===== src/rtl/add_share_arbiter_pkg.sv =====
// Shared constants and state encoding for the add-unit sharing arbiter.
// The FSM enum is tied to the numeric state codes so that debug views stay stable.
package add_arb_pkg;

    localparam int WIDTH_DEFAULT = 32;
    localparam int OPCNT_W       = 16;

    localparam logic [1:0] S_IDLE  = 2'd0;
    localparam logic [1:0] S_ISSUE = 2'd1;
    localparam logic [1:0] S_RESP  = 2'd2;

    typedef enum logic [1:0] {
        ST_IDLE  = S_IDLE,
        ST_ISSUE = S_ISSUE,
        ST_RESP  = S_RESP
    } arb_state_e;

endpackage


===== src/rtl/add_share_arbiter_rr_arbiter.sv =====
// Round-robin grant generator: searches upward from the pointer with wrap and
// moves the pointer just past the winner whenever the grant is consumed.
module rr_arbiter
    import add_arb_pkg::*;
#(
    parameter int NREQ = 4,
    parameter int IDW  = 2
) (
    input  logic            clk,
    input  logic            rst_n,
    input  logic [NREQ-1:0] req,
    input  logic            advance,
    output logic [NREQ-1:0] gnt_onehot,
    output logic [IDW-1:0]  gnt_idx
);

    logic [IDW-1:0] ptr_q;
    logic [IDW-1:0] ptr_d;
    logic [IDW-1:0] cand_idx [NREQ];
    logic           found;

    // cand_idx[k] is the requester examined k-th in this cycle's priority order.
    // One extra bit covers ptr + k before the wrap subtraction.
    generate
        for (genvar gi = 0; gi < NREQ; gi++) begin : g_cand
            logic [IDW:0] sum;
            assign sum = {1'b0, ptr_q} + (IDW+1)'(gi);
            assign cand_idx[gi] = (sum >= (IDW+1)'(NREQ)) ?
                                  IDW'(sum - (IDW+1)'(NREQ)) : sum[IDW-1:0];
        end
    endgenerate

    always_comb begin
        found      = 1'b0;
        gnt_idx    = '0;
        gnt_onehot = '0;
        for (int k = 0; k < NREQ; k++) begin
            if (!found && req[cand_idx[k]]) begin
                found   = 1'b1;
                gnt_idx = cand_idx[k];
            end
        end
        if (found) begin
            gnt_onehot[gnt_idx] = 1'b1;
        end
    end

    always_comb begin
        ptr_d = ptr_q;
        if (advance && found) begin
            ptr_d = (gnt_idx == IDW'(NREQ-1)) ? '0 : gnt_idx + IDW'(1);
        end
    end

    always_ff @(posedge clk) begin
        if (!rst_n) begin
            ptr_q <= '0;
        end else begin
            ptr_q <= ptr_d;
        end
    end

endmodule


===== src/rtl/add_share_arbiter.sv =====
// Time-shares one external adder between NREQ requesters: grant, drive registered
// operands for one cycle, capture the sum, and return it over a valid/ready channel.
module add_share_arbiter
    import add_arb_pkg::*;
#(
    parameter int NREQ  = 4,
    parameter int WIDTH = WIDTH_DEFAULT,
    parameter int IDW   = 2
) (
    input  logic                  clk,
    input  logic                  rst_n,
    input  logic [NREQ-1:0]       req_valid,
    input  logic [NREQ*WIDTH-1:0] req_a,
    input  logic [NREQ*WIDTH-1:0] req_b,
    output logic [NREQ-1:0]       req_ready,
    output logic [WIDTH-1:0]      add_a,
    output logic [WIDTH-1:0]      add_b,
    input  logic [WIDTH-1:0]      add_out,
    output logic                  rsp_valid,
    input  logic                  rsp_ready,
    output logic [IDW-1:0]        rsp_id,
    output logic [WIDTH-1:0]      rsp_sum,
    output logic                  busy,
    output logic [OPCNT_W-1:0]    op_count
);

    arb_state_e           state_q,     state_d;
    logic [WIDTH-1:0]     add_a_q,     add_a_d;
    logic [WIDTH-1:0]     add_b_q,     add_b_d;
    logic [IDW-1:0]       id_q,        id_d;
    logic                 rsp_valid_q, rsp_valid_d;
    logic [IDW-1:0]       rsp_id_q,    rsp_id_d;
    logic [WIDTH-1:0]     rsp_sum_q,   rsp_sum_d;
    logic [OPCNT_W-1:0]   op_count_q,  op_count_d;

    logic [WIDTH-1:0]     op_a [NREQ];
    logic [WIDTH-1:0]     op_b [NREQ];
    logic [NREQ-1:0]      gnt_onehot;
    logic [IDW-1:0]       gnt_idx;
    logic                 accept;

    generate
        for (genvar gi = 0; gi < NREQ; gi++) begin : g_unpack
            assign op_a[gi] = req_a[gi*WIDTH +: WIDTH];
            assign op_b[gi] = req_b[gi*WIDTH +: WIDTH];
        end
    endgenerate

    // A grant is only offered in IDLE; any valid request there is accepted.
    assign accept    = rst_n && (state_q == ST_IDLE) && (|req_valid);
    assign req_ready = (rst_n && (state_q == ST_IDLE)) ? gnt_onehot : '0;

    rr_arbiter #(
        .NREQ (NREQ),
        .IDW  (IDW)
    ) u_rr_arbiter (
        .clk        (clk),
        .rst_n      (rst_n),
        .req        (req_valid),
        .advance    (accept),
        .gnt_onehot (gnt_onehot),
        .gnt_idx    (gnt_idx)
    );

    always_comb begin
        state_d     = state_q;
        add_a_d     = add_a_q;
        add_b_d     = add_b_q;
        id_d        = id_q;
        rsp_valid_d = rsp_valid_q;
        rsp_id_d    = rsp_id_q;
        rsp_sum_d   = rsp_sum_q;
        op_count_d  = op_count_q;
        unique case (state_q)
            ST_IDLE: begin
                if (accept) begin
                    add_a_d = op_a[gnt_idx];
                    add_b_d = op_b[gnt_idx];
                    id_d    = gnt_idx;
                    state_d = ST_ISSUE;
                end
            end
            ST_ISSUE: begin
                rsp_sum_d   = add_out;
                rsp_id_d    = id_q;
                rsp_valid_d = 1'b1;
                state_d     = ST_RESP;
            end
            ST_RESP: begin
                // Operands stay on the adder until the consumer takes the result.
                if (rsp_ready) begin
                    rsp_valid_d = 1'b0;
                    op_count_d  = op_count_q + OPCNT_W'(1);
                    state_d     = ST_IDLE;
                end
            end
            default: begin
                state_d = ST_IDLE;
            end
        endcase
    end

    always_ff @(posedge clk) begin
        if (!rst_n) begin
            state_q     <= ST_IDLE;
            add_a_q     <= '0;
            add_b_q     <= '0;
            id_q        <= '0;
            rsp_valid_q <= 1'b0;
            rsp_id_q    <= '0;
            rsp_sum_q   <= '0;
            op_count_q  <= '0;
        end else begin
            state_q     <= state_d;
            add_a_q     <= add_a_d;
            add_b_q     <= add_b_d;
            id_q        <= id_d;
            rsp_valid_q <= rsp_valid_d;
            rsp_id_q    <= rsp_id_d;
            rsp_sum_q   <= rsp_sum_d;
            op_count_q  <= op_count_d;
        end
    end

    assign add_a     = add_a_q;
    assign add_b     = add_b_q;
    assign rsp_valid = rsp_valid_q;
    assign rsp_id    = rsp_id_q;
    assign rsp_sum   = rsp_sum_q;
    assign busy      = (state_q != ST_IDLE);
    assign op_count  = op_count_q;

endmodule


===== config.mk =====
export PLATFORM = asap7
export DESIGN_NAME = add_share_arbiter
export DESIGN_NICKNAME = d
export VERILOG_FILES = /design/src/rtl/add_share_arbiter_pkg.sv /design/src/rtl/add_share_arbiter_rr_arbiter.sv /design/src/rtl/add_share_arbiter.sv
export SDC_FILE = /design/constraint.sdc
export NUM_CORES = 1
export LEC_CHECK = 0
export BUFFER_PORTS_ARGS = -buffer_cell BUFx2_ASAP7_75t_R
export CELL_PAD_IN_SITES_DETAIL_PLACEMENT = 1
export CELL_PAD_IN_SITES_GLOBAL_PLACEMENT = 2
export CORE_MARGIN = 1
export CORE_UTILIZATION = 27
export CORNER = WC
export CTS_CLUSTER_DIAMETER = 5
export CTS_CLUSTER_SIZE = 20
export DETAILED_ROUTE_END_ITERATION = 8
export PLACE_DENSITY_LB_ADDON = 0.1
export SLEW_MARGIN = 30
export SYNTH_ARGS = -nofsm -noshare
export SYNTH_HDL_FRONTEND = slang
export SYNTH_SLANG_ARGS = --single-unit

===== constraint.sdc =====
# times in ps, capacitances in fF
create_clock -name clk -period 600 [get_ports clk]
set_input_delay 120 -clock clk [delete_from_list [all_inputs] [get_ports clk]]
set_output_delay 120 -clock clk [all_outputs]
set_load 2 [all_outputs]

==> key figures, run 1 <==
Status
  – Status: finished, final reports clean

Clock network
  – Bufs on Longest Clock Path: 2
  – Htree depth: 4
  – CTS Buf Count: 17
  – Reg clk slew, reported paths: roughly 23 ps
  – CTS tree: done
  – Worst-skew pair later-pin latency: 126 ps
  – Root Driver: BUFx4
  – Clock sink total: between 100 and 150
  – Hold-fix buffers, CTS: 0

GRT
  – Global-route wire length before repair: roughly 5.5 mm
  – Vias in the first global route: 9734
  – Pin count of the biggest net entering global routing: 76
  – Total GRT Usage: under 10%
  – Remaining global-route overflow: 0

Timing
  – Clk_skew: roughly 8.0 ps
  – Unrepaired setup endpoints after global routing: true
  – Slew HR: between 30% and 40%
  – Setup TNS: 0 ps
  – Min Tclk post-route: around 580 ps
  – Final worst slack: 20.25 ps
  – Worst-Margin Slew: between 200 and 250 ps
  – Final slew viol count: 0
  – # setup viols final: 0
  – Fmax: roughly 1.7 GHz
  – Fin Hold WS: around 36 ps
  – Final period util: a little over nine tenths
  – Endpoints failing hold: 0

Power and ir drop
  – Leakage: approximately 1.7 µW
  – Max IR drop VDD: approximately 0.0015 V
  – Power Density: 5082 nW/µm²

Worst setup path
  – Crit path from: u_rr_arbiter.ptr_q[0]$_SDFFE_PN0P_
  – Worst Path Arrival: approximately 460 ps
  – Critical-path maximum fanout: 4
  – Worst r2r src: u_rr_arbiter.ptr_q[0]$_SDFFE_PN0P_
  – Crit. End Element: primary output
  – Crit path required time: about 480 ps
  – CP Launch Type: register
  – Crit Path Class: reg -> out

Cells and area
  – # fillers: between 2k and 2.5k
  – Post-layout nets: 1546
  – Fraction of layout cells with a size suffix above 1: between 50% and 60%
  – Area Growth Syn to Fin: 34.52%
  – Antenna diode count: 0
  – Commonest cells after routing, fill and taps aside: 441 x BUFx2, 155 x AO21x1, 124 x INVx1
  – Commonest non-fill, non-tap cell in the layout: BUFx2
  – Final core utilization: between 30% and 40%

Logic synthesis
  – Warnings from Yosys: 1
  – Register area share after synthesis: approximately a third
  – Mapped cell area: ~100 µm²
  – Post-Synthesis Cells: approximately 890
  – Synth cell types: 27
  – Post-Syn Nets: 1186
  – Avg Cell Area, Syn: approximately 0.11 µm²
  – #FFs+latches synth: around 120

Min path
  – Hold crit path type: in -> reg
  – Hold Crit Start: rsp_ready

Detailed routing
  – Number of vias per cell: between 6 and 7
  – Starting DRT DRC Count: between 200 and 250
  – Final Routed Wirelength: 3.813 mm
  – WL per Instance: around 2.7 µm
  – DRT Pass-1 Iters: 6
  – Routed Antenna Nets: 0
  – Vias: about 10k
  – Post-route DRC: 0

Die
  – Die Area: 460.2 µm²
  – Die Span Y: 21.45 µm
  – Row cnt: around 70
  – Starting Density: between 20% and 30%
  – Top Ports: between 400 and 500
  – Die Wd: approximately 21 µm
  – Core box area: between 300 and 400 µm²

Place
  – DPL Wire Length: just under 3 mm
  – Pre-CTS WS: ~19 ps
  – Placer Congestion: ~0.56
  – Number of port buffers: 414

Job
  – Max Cap Viol: 0
## synthesized netlist by cell type
cell type | n | area, µm²
XNOR2x2 | 3 | 0.4811
AO32x1 | 28 | 3.266
OA21x2 | 19 | 1.939
OR4x1 | 3 | 0.3062
OA22x2 | 1 | 0.1458
AND2x2 | 123 | 10.76
OR5x1 | 3 | 0.3499
INVx1 | 126 | 5.511
INVx3 | 1 | 0.07290
BUFx2 | 108 | 7.873
AO21x1 | 155 | 13.56
AOI221x1 | 1 | 0.2041
AND3x1 | 53 | 4.636
OA211x2 | 54 | 6.299
OR2x2 | 5 | 0.4374
AOI21x1 | 3 | 0.3499
OR3x1 | 9 | 0.7873
AO222x2 | 10 | 1.750
XNOR2x1 | 1 | 0.1750
OAI21x1 | 5 | 0.5832
NAND2x1 | 16 | 1.400
BUFx3 | 2 | 0.1750
NOR2x1 | 3 | 0.2624
AO221x1 | 36 | 5.249
DFFHQNx1 | 121 | 35.28
AOI211x1 | 1 | 0.1750
NAND2x2 | 1 | 0.1458
## cell type report
| cell class | instances | area (µm²) | share of cell area, % |
|---|---|---|---|
| clock buffers | 28 | 4.928 | 3.585 |
| clock inverters | 4 | 0.2916 | 0.2122 |
| inverters | 127 | 5.613 | 4.084 |
| multi-input cells | 533 | 53.28 | 38.76 |
| flip-flops and latches | 121 | 35.30 | 25.68 |
| well taps | 142 | 4.141 | 3.013 |
| repair buffers | 451 | 33.90 | 24.66 |
## per-layer routing
layer / GRT usage (%) / wire length [µm] / up-vias
M7: 0 / 2 / -
M6: 0 / 0 / 2
M5: 7.386 / 450 / 2
M4: 5.789 / 468 / 295
M3: 16.21 / 1475 / 668
M2: 20.11 / 1416 / 4987
M1: - / - / 3772
## flip-flops by register name, indices dropped and copies added, names as in the netlist
register            count
rsp_valid               1
rsp_id                  2
rsp_sum                32
id_q                    2
u_rr_arbiter.ptr_q      2
add_a                  32
state_q                 2
op_count               16
add_b                  32
## worst paths after layout
check                            end  slack, ps  depth (start not counted)
max                     req_ready[1]         20                          7
min          state_q[1]$_SDFFE_PN0P_         36                          3
max reg2reg    add_b[9]$_SDFFE_PN0P_         89                          8
min reg2reg     id_q[0]$_SDFFE_PN0P_         84                          1
## critical path, stage by stage, from the launching register on
cell and delay [ps]:
DFFHQNx1 101, NAND2x1 20, OA211x2 57, OA21x2 47, AND2x2 38, INVx2 17
NOR2x1 15, BUFx2 38
## per-stage QoR
stage | instances | power, µW | cell area, µm²
3_5_place_dp | 1367 | 496.1 | 131.6
5_1_grt | 1406 | 726.9 | 137.4
2_1_floorplan | 891 | 424.6 | 102.2
4_1_cts | 1401 | 705.4 | 137.0
3_3_place_gp | 1365 | 495.2 | 131.0
6_report | 1406 | 698.5 | 137.4
## timing repair
action / 4_1_cts / 5_1_grt
setup buffers: 2 / 5
cloned: 0 / 0
gates resized for setup: 1 / 3
endpoints found under the setup margin: 3 / 4
pin swaps: 0 / 3
## cells by family after synthesis
| group | share of synthesized area, % |
|---|---|
| flops | 34.53 |
| compound gates | 32.81 |
| simple gates | 18.68 |
| buf+inv | 13.34 |
| xor+xnor | 0.6421 |
## power breakdown
part | internal (µW) | total [µW] | switching, µW
combinational | 132 | 249 | 116
clock | 130 | 209 | 78.9
sequential | 232 | 240 | 8.08
total | 494 | 698 | 203
No activity file was read; power rests on OpenSTA's default activity.
==> run 2, diff against run 1 <==
Settings changed: CORE_ASPECT_RATIO set to 0.9.
Clock period 600 ps to 620 ps, I/O delays scaled along.
==> run 2 against run 1 <==
- cell count decreased by 1.2%
- non-clock buffer count down 11
- critical path depth unchanged
- first-iteration DRC count up 9.5%
- setup slack improved by 4.9 ps
- die area about the same
- clock power is 5% lower
- critical endpoint unchanged
- clock skew is 1.6 ps lower
- count of clock-buffer cells in the layout shrank 1
- flip-flop and latch count did not move
- register-to-register slack is essentially flat
- via count decreased by 0.89%
==> key figures, run 2 (synthesized netlist as in run 1, its figures left out) <==
Detailed routing
  – Vias: 9639 (-0.89%)
  – Routed Antenna Nets: 0 (unchanged)
  – Number of vias per cell: 6.940 (+0.32%)
  – WL per Instance: 2.738 µm (+0.96%)
  – Starting DRT DRC Count: 266 (+9.5%)
  – DRT Pass-1 Iters: 4 (-2)
  – Final Routed Wirelength: 3.803 mm (-0.26%)
  – Post-route DRC: 0 (unchanged)

GRT
  – Global-route wire length before repair: 5.482 mm (-0.78%)
  – Remaining global-route overflow: 0 (unchanged)
  – Pin count of the biggest net entering global routing: 73 (-3.9%)
  – Vias in the first global route: 9667 (-0.69%)
  – Total GRT Usage: 9.844% (-0.026 points)

Timing
  – Fmax: roughly 1.7 GHz
  – Endpoints failing hold: 0 (unchanged)
  – Final slew viol count: 0 (unchanged)
  – Final period util: 95.94%
  – Worst-Margin Slew: 193.1 ps (-9.151 ps)
  – Clk_skew: 6.401 ps (-1.584 ps)
  – Min Tclk post-route: 594.8 ps
  – Setup TNS: 0 ps (unchanged)
  – Unrepaired setup endpoints after global routing: false
  – Fin Hold WS: 39.20 ps (+2.824 ps)
  – Slew HR: 39.66% (+2.9 points)
  – # setup viols final: 0 (unchanged)

Cells and area
  – Fraction of layout cells with a size suffix above 1: 55.31% (-0.39 points)
  – Non-filler cells in the finished layout: 1389 (-1.2%)
  – Area Growth Syn to Fin: 32.78%
  – Antenna diode count: 0 (unchanged)
  – Commonest non-fill, non-tap cell in the layout: BUFx2
  – Design Area, Final: 135.7 µm² (-1.3%)
  – Commonest cells after routing, fill and taps aside: 432 x BUFx2, 155 x AO21x1, 124 x INVx1
  – Post-layout nets: 1535 (-0.71%)

Worst setup path
  – Crit Path Class: reg -> out
  – Worst r2r dst: op_count[15]$_SDFFE_PN0P_
  – Slowest CP cell: DFFHQNx1
  – CP Launch Type: register
  – Worst Path Arrival: 471 ps (+11 ps)
  – Top delay family on crit path: compound AO/OA/AOI/OAI gates
  – CP cell instances: INVx2 -> OA211x2 -> OA21x2 -> AND2x2 -> INVx1 -> NOR2x1 -> BUFx3
  – R2R setup slack: 88 ps (about the same)
  – Worst stage delay on the critical path: 92 ps (-9 ps)
  – R2R cell count: 6 (-2)
  – Crit path buffers/inverters: 3 (+1)
  – Crit path from: u_rr_arbiter.ptr_q[1]$_SDFFE_PN0P_
  – Critical-path maximum fanout: 5 (+1)
  – Crit path required time: 496 ps (+16 ps)
  – Worst r2r src: op_count[0]$_SDFFE_PN0P_
  – Crit. End Element: primary output

Die
  – Core box area: 375.8 µm² (+1.1%)
  – Row cnt: 68 (-4.2%)
  – Top Ports: 415 (unchanged)
  – Die Wd: 22.51 µm (+4.9%)
  – Die Area: 460.3 µm² (about the same)
  – Die Span Y: 20.46 µm (-4.7%)
  – Starting Density: 27.19% (-0.30 points)

Clock network
  – Worst-skew pair later-pin latency: 126 ps (about the same)
  – CTS tree: done
  – Htree depth: 4 (unchanged)
  – Root Driver: BUFx4
  – Bufs on Longest Clock Path: 2 (unchanged)
  – Reg clk slew, reported paths: 22 ps (about the same)
  – CTS Buf Count: 17 (unchanged)
  – Hold-fix buffers, CTS: 0 (unchanged)
  – Clock sink total: 121 (unchanged)

Job
  – Max Cap Viol: 0 (unchanged)

Min path
  – Hold path depth: 3 (unchanged)
  – Hold Crit Start: rsp_ready
  – Hold Path Sink: state_q[1]$_SDFFE_PN0P_
  – Hold crit path type: in -> reg

Power and ir drop
  – Leakage: 1.706 µW (-1.9%)
  – Power Density: 4919 nW/µm² (-3.2%)
  – Design Power: 667.3 µW (-4.5%)
  – Max IR drop VDD: 0.001666 V (+14%)

Place
  – Placer Congestion: 0.5699 (+1.5%)
  – DP Area: 130.3 µm² (-1.0%)
  – Number of port buffers: 414 (unchanged)
  – DPL Wire Length: 2.855 mm (-2.5%)
  – Dpl cells: 1353 (-1.0%)

Status
  – Status: finished, final reports clean
## run 2: stage by stage
step                      setup WS, ps  util (%)
after global placement           6.259     34.68
final                            25.17     36.11
after detailed placement         6.826     34.68
after global routing             1.815     36.11
after CTS                        2.309     36.04
after floorplan                  45.66         -
## run 2: what timing repair did
| item | in CTS | in global routing |
|---|---|---|
| gates resized for setup | 0 | 3 |
| endpoints found under the setup margin | 1 | 2 |
| setup buffers | 1 | 3 |
## run 2: tightest hold or removal path, delay by kind of cell
family	cells	cell delay, ps
AOI/OAI and AO/OA	1	14
buffers and inverters	1	21
and+or+nand+nor	1	26
## run 2: layer usage
layer / wire length [µm] / global-route usage, %
M4: 446 / 6.287
M7: 0 / 0
M5: 415 / 6.552
M2: 1406 / 19.71
M3: 1534 / 16.61
M6: 0 / 0
## run 2: layout make-up
class	instances	area, µm²
Multi-Input combinational cell	533	53.28
Clock inverter	5	0.3937
Inverter	127	5.613
Clock buffer	27	4.622
Tap cell	136	3.966
Fill cell	2471	240.1
Sequential cell	121	35.30
Timing Repair Buffer	440	32.50
## run 2: power breakdown
group | internal [µW] | switching (µW)
registers | 224 | 7.72
clock network | 119 | 78.3
logic | 125 | 111
total | 469 | 197
## run 2: worst max path at each step
stage,to,slack [ps],depth (start not counted)
floorplan,req_ready[1],46,9
global placement,add_b[5]$_SDFFE_PN0P_,6,8
detailed placement,add_b[26]$_SDFFE_PN0P_,7,8
CTS,req_ready[1],2,7
global route,req_ready[1],2,7
finish,req_ready[1],25,7
==> run 3, diff against run 2 <==
Settings changed: ABC_AREA set to 1, CORE_ASPECT_RATIO 0.9 to 0.6, CORE_UTILIZATION 27 to 30, PLACE_DENSITY set to 0.89, PLACE_DENSITY_LB_ADDON 0.1 to not set.
==> run 3 against run 2 <==
- the flow now finishes with violations (setup timing)
- critical path depth rose by 5
- clock power is 53% higher
- sequential power is 15% higher
- global-route usage fell by 0.35 points
- setup slack worse by 79 ps
- utilization up 4.9 points
- largest cell class unchanged
- largest power group unchanged
==> key figures, run 3 <==
Power and ir drop
  – Leakage: 2.242 µW (+31%)
  – Power Density: 7416 nW/µm² (+51%)
  – Max IR drop VDD: 0.002462 V (+48%)
  – Design Power: 1355 µW (+100%)

Worst setup path
  – Top delay family on crit path: simple AND/OR/NAND/NOR gates
  – CP Launch Type: register
  – Crit path buffers/inverters: 4 (+1)
  – Crit path required time: 496 ps (about the same)
  – Slowest CP cell: DFFHQNx1
  – Critical-path maximum fanout: 7 (+2)
  – Crit. End Element: primary output
  – Crit Path Class: reg -> out
  – Worst stage delay on the critical path: 89 ps (-3 ps)
  – CP cell instances: BUFx6f -> INVx5 -> NAND2x2 -> NAND2x1 -> NOR2x2 -> OAI21x1 -> NOR2x1 -> OAI21x1 -> NOR2x2 -> NAND2x2 -> INVx2 -> BUFx6f
  – Worst Path Arrival: 550 ps (+79 ps)

Timing
  – Clk_skew: 8.999 ps (+2.598 ps)
  – Unrepaired setup endpoints after global routing: true
  – Endpoints failing hold: 0 (unchanged)
  – # setup viols final: 4 (+4)
  – Final slew viol count: 0 (unchanged)
  – Final period util: 108.7% (+13 points)
  – Slew HR: 35.88% (-3.8 points)
  – Final worst slack: -53.73 ps (-78.90 ps)
  – Min Tclk post-route: 673.7 ps (+78.90 ps)
  – Fmax: 1.484 GHz (-12%)
  – Setup TNS: -204.6 ps (-204.6 ps)
  – Worst-Margin Slew: 205.2 ps (+12.09 ps)

Cells and area
  – Commonest cells after routing, fill and taps aside: 458 x BUFx2, 209 x AOI21x1, 145 x NOR2x1
  – Fraction of layout cells with a size suffix above 1: 40.99% (-14 points)
  – Area Growth Syn to Fin: 33.61%
  – Final core utilization: 41.03% (+4.9 points)
  – Commonest non-fill, non-tap cell in the layout: BUFx2
  – Post-layout nets: 1875 (+22%)
  – Antenna diode count: 0 (unchanged)

Logic synthesis
  – #FFs+latches synth: 121 (unchanged)
  – Avg Cell Area, Syn: 0.1167 µm² (+1.7%)
  – Post-Synthesis Cells: 1172 (+32%)
  – Post-synth top cells: 209 x AOI21x1, 151 x NOR2x1, 130 x INVx1, 121 x DFFHQNx1, 104 x NAND2x1
  – Synth area leader: DFFHQNx1
  – Yosys top cell area share: 25.80% (-8.7 points)
  – Top-count cell post-synth: AOI21x1
  – Warnings from Yosys: 1 (unchanged)
  – Post-Syn Nets: 1467 (+24%)
  – Register area share after synthesis: 25.80% (-8.7 points)
  – Mapped cell area: 136.7 µm² (+34%)
  – FFs w/ async S/R, synth: 0% (unchanged)
  – Synth cell types: 30 (+11%)
  – Ys flop type: DFFHQNx1
  – Area contributors post-synth: DFFHQNx1 26%, AOI21x1 18%, NOR2x1 9.7%

Clock network
  – CTS Buf Count: 17 (unchanged)
  – Reg clk slew, reported paths: 18 ps (-4 ps)
  – Htree depth: 4 (unchanged)
  – Clock sink total: 121 (unchanged)
  – Bufs on Longest Clock Path: 2 (unchanged)
  – CTS tree: done
  – Hold-fix buffers, CTS: 0 (unchanged)
  – Root Driver: BUFx8
  – Worst-skew pair later-pin latency: 114 ps (-12 ps)

Place
  – DPL Wire Length: 3.397 mm (+19%)
  – Placer Congestion: 0.5576 (-2.2%)
  – Number of port buffers: 414 (unchanged)

Detailed routing
  – DRT Pass-1 Iters: 4 (unchanged)
  – Starting DRT DRC Count: 162 (-39%)
  – Number of vias per cell: 6.853 (-1.2%)
  – M2 wire length: 1.636 mm (+16%)
  – Post-route DRC: 0 (unchanged)
  – M3 wire length: 1.892 mm (+23%)
  – WL per Instance: 2.513 µm (-8.2%)
  – Routed Antenna Nets: 0 (unchanged)
  – Vias: 11.95k (+24%)
  – Final Routed Wirelength: 4.382 mm (+15%)
  – Wire length on M4: 455 µm (+2.0%)

Die
  – Top Ports: 415 (unchanged)
  – Row cnt: 60 (-12%)
  – Starting Density: 30.71% (+3.5 points)
  – Die Area: 548.0 µm² (+19%)
  – Die Span Y: 18.54 µm (-9.4%)
  – Core box area: 445.3 µm² (+19%)
  – Die Wd: 29.56 µm (+31%)

GRT
  – Vias in the first global route: 11.98k (+24%)
  – Global-route wire length before repair: 6.517 mm (+19%)
  – Pin count of the biggest net entering global routing: 48 (-34%)
  – Remaining global-route overflow: 0 (unchanged)
  – Total GRT Usage: 9.492% (-0.35 points)

Status
  – Status: finished with violations
  – Failing checks: setup timing

Job
  – Max Cap Viol: 0 (unchanged)

Min path
  – Hold crit path type: in -> reg
==> run 3: changes by cell type after synthesis, moves of 14 or more <==
cell	delta
BUFx3	+14
AO21x1	-117
NOR2x1	+148
OAI21x1	+73
AND2x2	-85
AO32x1	-28
AO221x1	-36
NAND2x1	+88
OA211x2	-19
OA21x2	-14
AOI21x1	+206
NAND3x1	+75
BUFx2	-17
==> run 3: final cells by class <==
cell class | count | area (µm²)
Clock buffer | 25 | 7.334
Inverter | 132 | 5.949
Timing Repair Buffer | 515 | 42.37
Tap cell | 151 | 4.403
Clock inverter | 7 | 0.9477
Multi-Input combinational cell | 793 | 86.42
Sequential cell | 121 | 35.28
Fill cell | 2916 | 262.6
==> run 3: stage by stage <==
step	hold WS (ps)	worst slack, ps	cells	cell area [µm²]
global route	46.52	-84.61	1744	182.7
finish	51.46	-53.73	1744	182.7
global placement	87.02	3.159	1663	166.3
CTS	38.98	-52.13	1727	178.0
floorplan	82.85	20.45	1172	136.7
detailed placement	87.83	-2.630	1663	166.3
==> run 3: cell families (layout without fill, tap and decap cells) <==
| kind of cell | count (synthesis) | after routing | share of synthesized area, % |
|---|---|---|---|
| compound gates | 368 | 368 | 30.70 |
| buf+inv | 258 | 679 | 11.93 |
| flops | 121 | 121 | 25.80 |
| simple gates | 420 | 420 | 30.98 |
| xor+xnor | 5 | 5 | 0.5864 |
==> run 3: what timing repair did <==
action                     CTS  global route
gates resized for setup     22            59
setup buffers               31             9
pin swaps                   20            15
hold endpoints to repair     0             0
setup endpoints to repair   24            68
cloned                       1             2
==> run 3: metal layers <==
layer  global-route usage [%]  vias up  part of all wire, %
M3                      17.04      738                   43
M2                      20.65     6265                   37
M7                          0        -                    0
M6                          0        0                    0
M4                      4.547      334                   10
M5                      4.788        0                  9.1
M1                          -     4615                    -
==> run 3: path summary, 6_finish.rpt <==
kind                                      startpoint                       to  slack [ps]  depth (start not counted)
setup / recovery  u_rr_arbiter.ptr_q[0]$_SDFFE_PN0P_             req_ready[1]         -54                         12
hold / removal                             rsp_ready  state_q[1]$_SDFFE_PN0P_          51                          3
setup reg to reg  u_rr_arbiter.ptr_q[0]$_SDFFE_PN0P_   add_a[16]$_SDFFE_PN0P_           7                         16
hold reg to reg                 id_q[1]$_SDFFE_PN0P_     id_q[1]$_SDFFE_PN0P_          87                          1
==> run 3: worst min-delay path, cell delays in order <==
cell	delay, ps
BUFx2	21
OR3x1	25
AOI21x1	13
==> run 3: power by group <==
| part | switching (µW) | internal, µW | total [µW] |
|---|---|---|---|
| registers | 22.1 | 244 | 267 |
| logic | 463 | 321 | 786 |
| clock network | 97.8 | 204 | 302 |
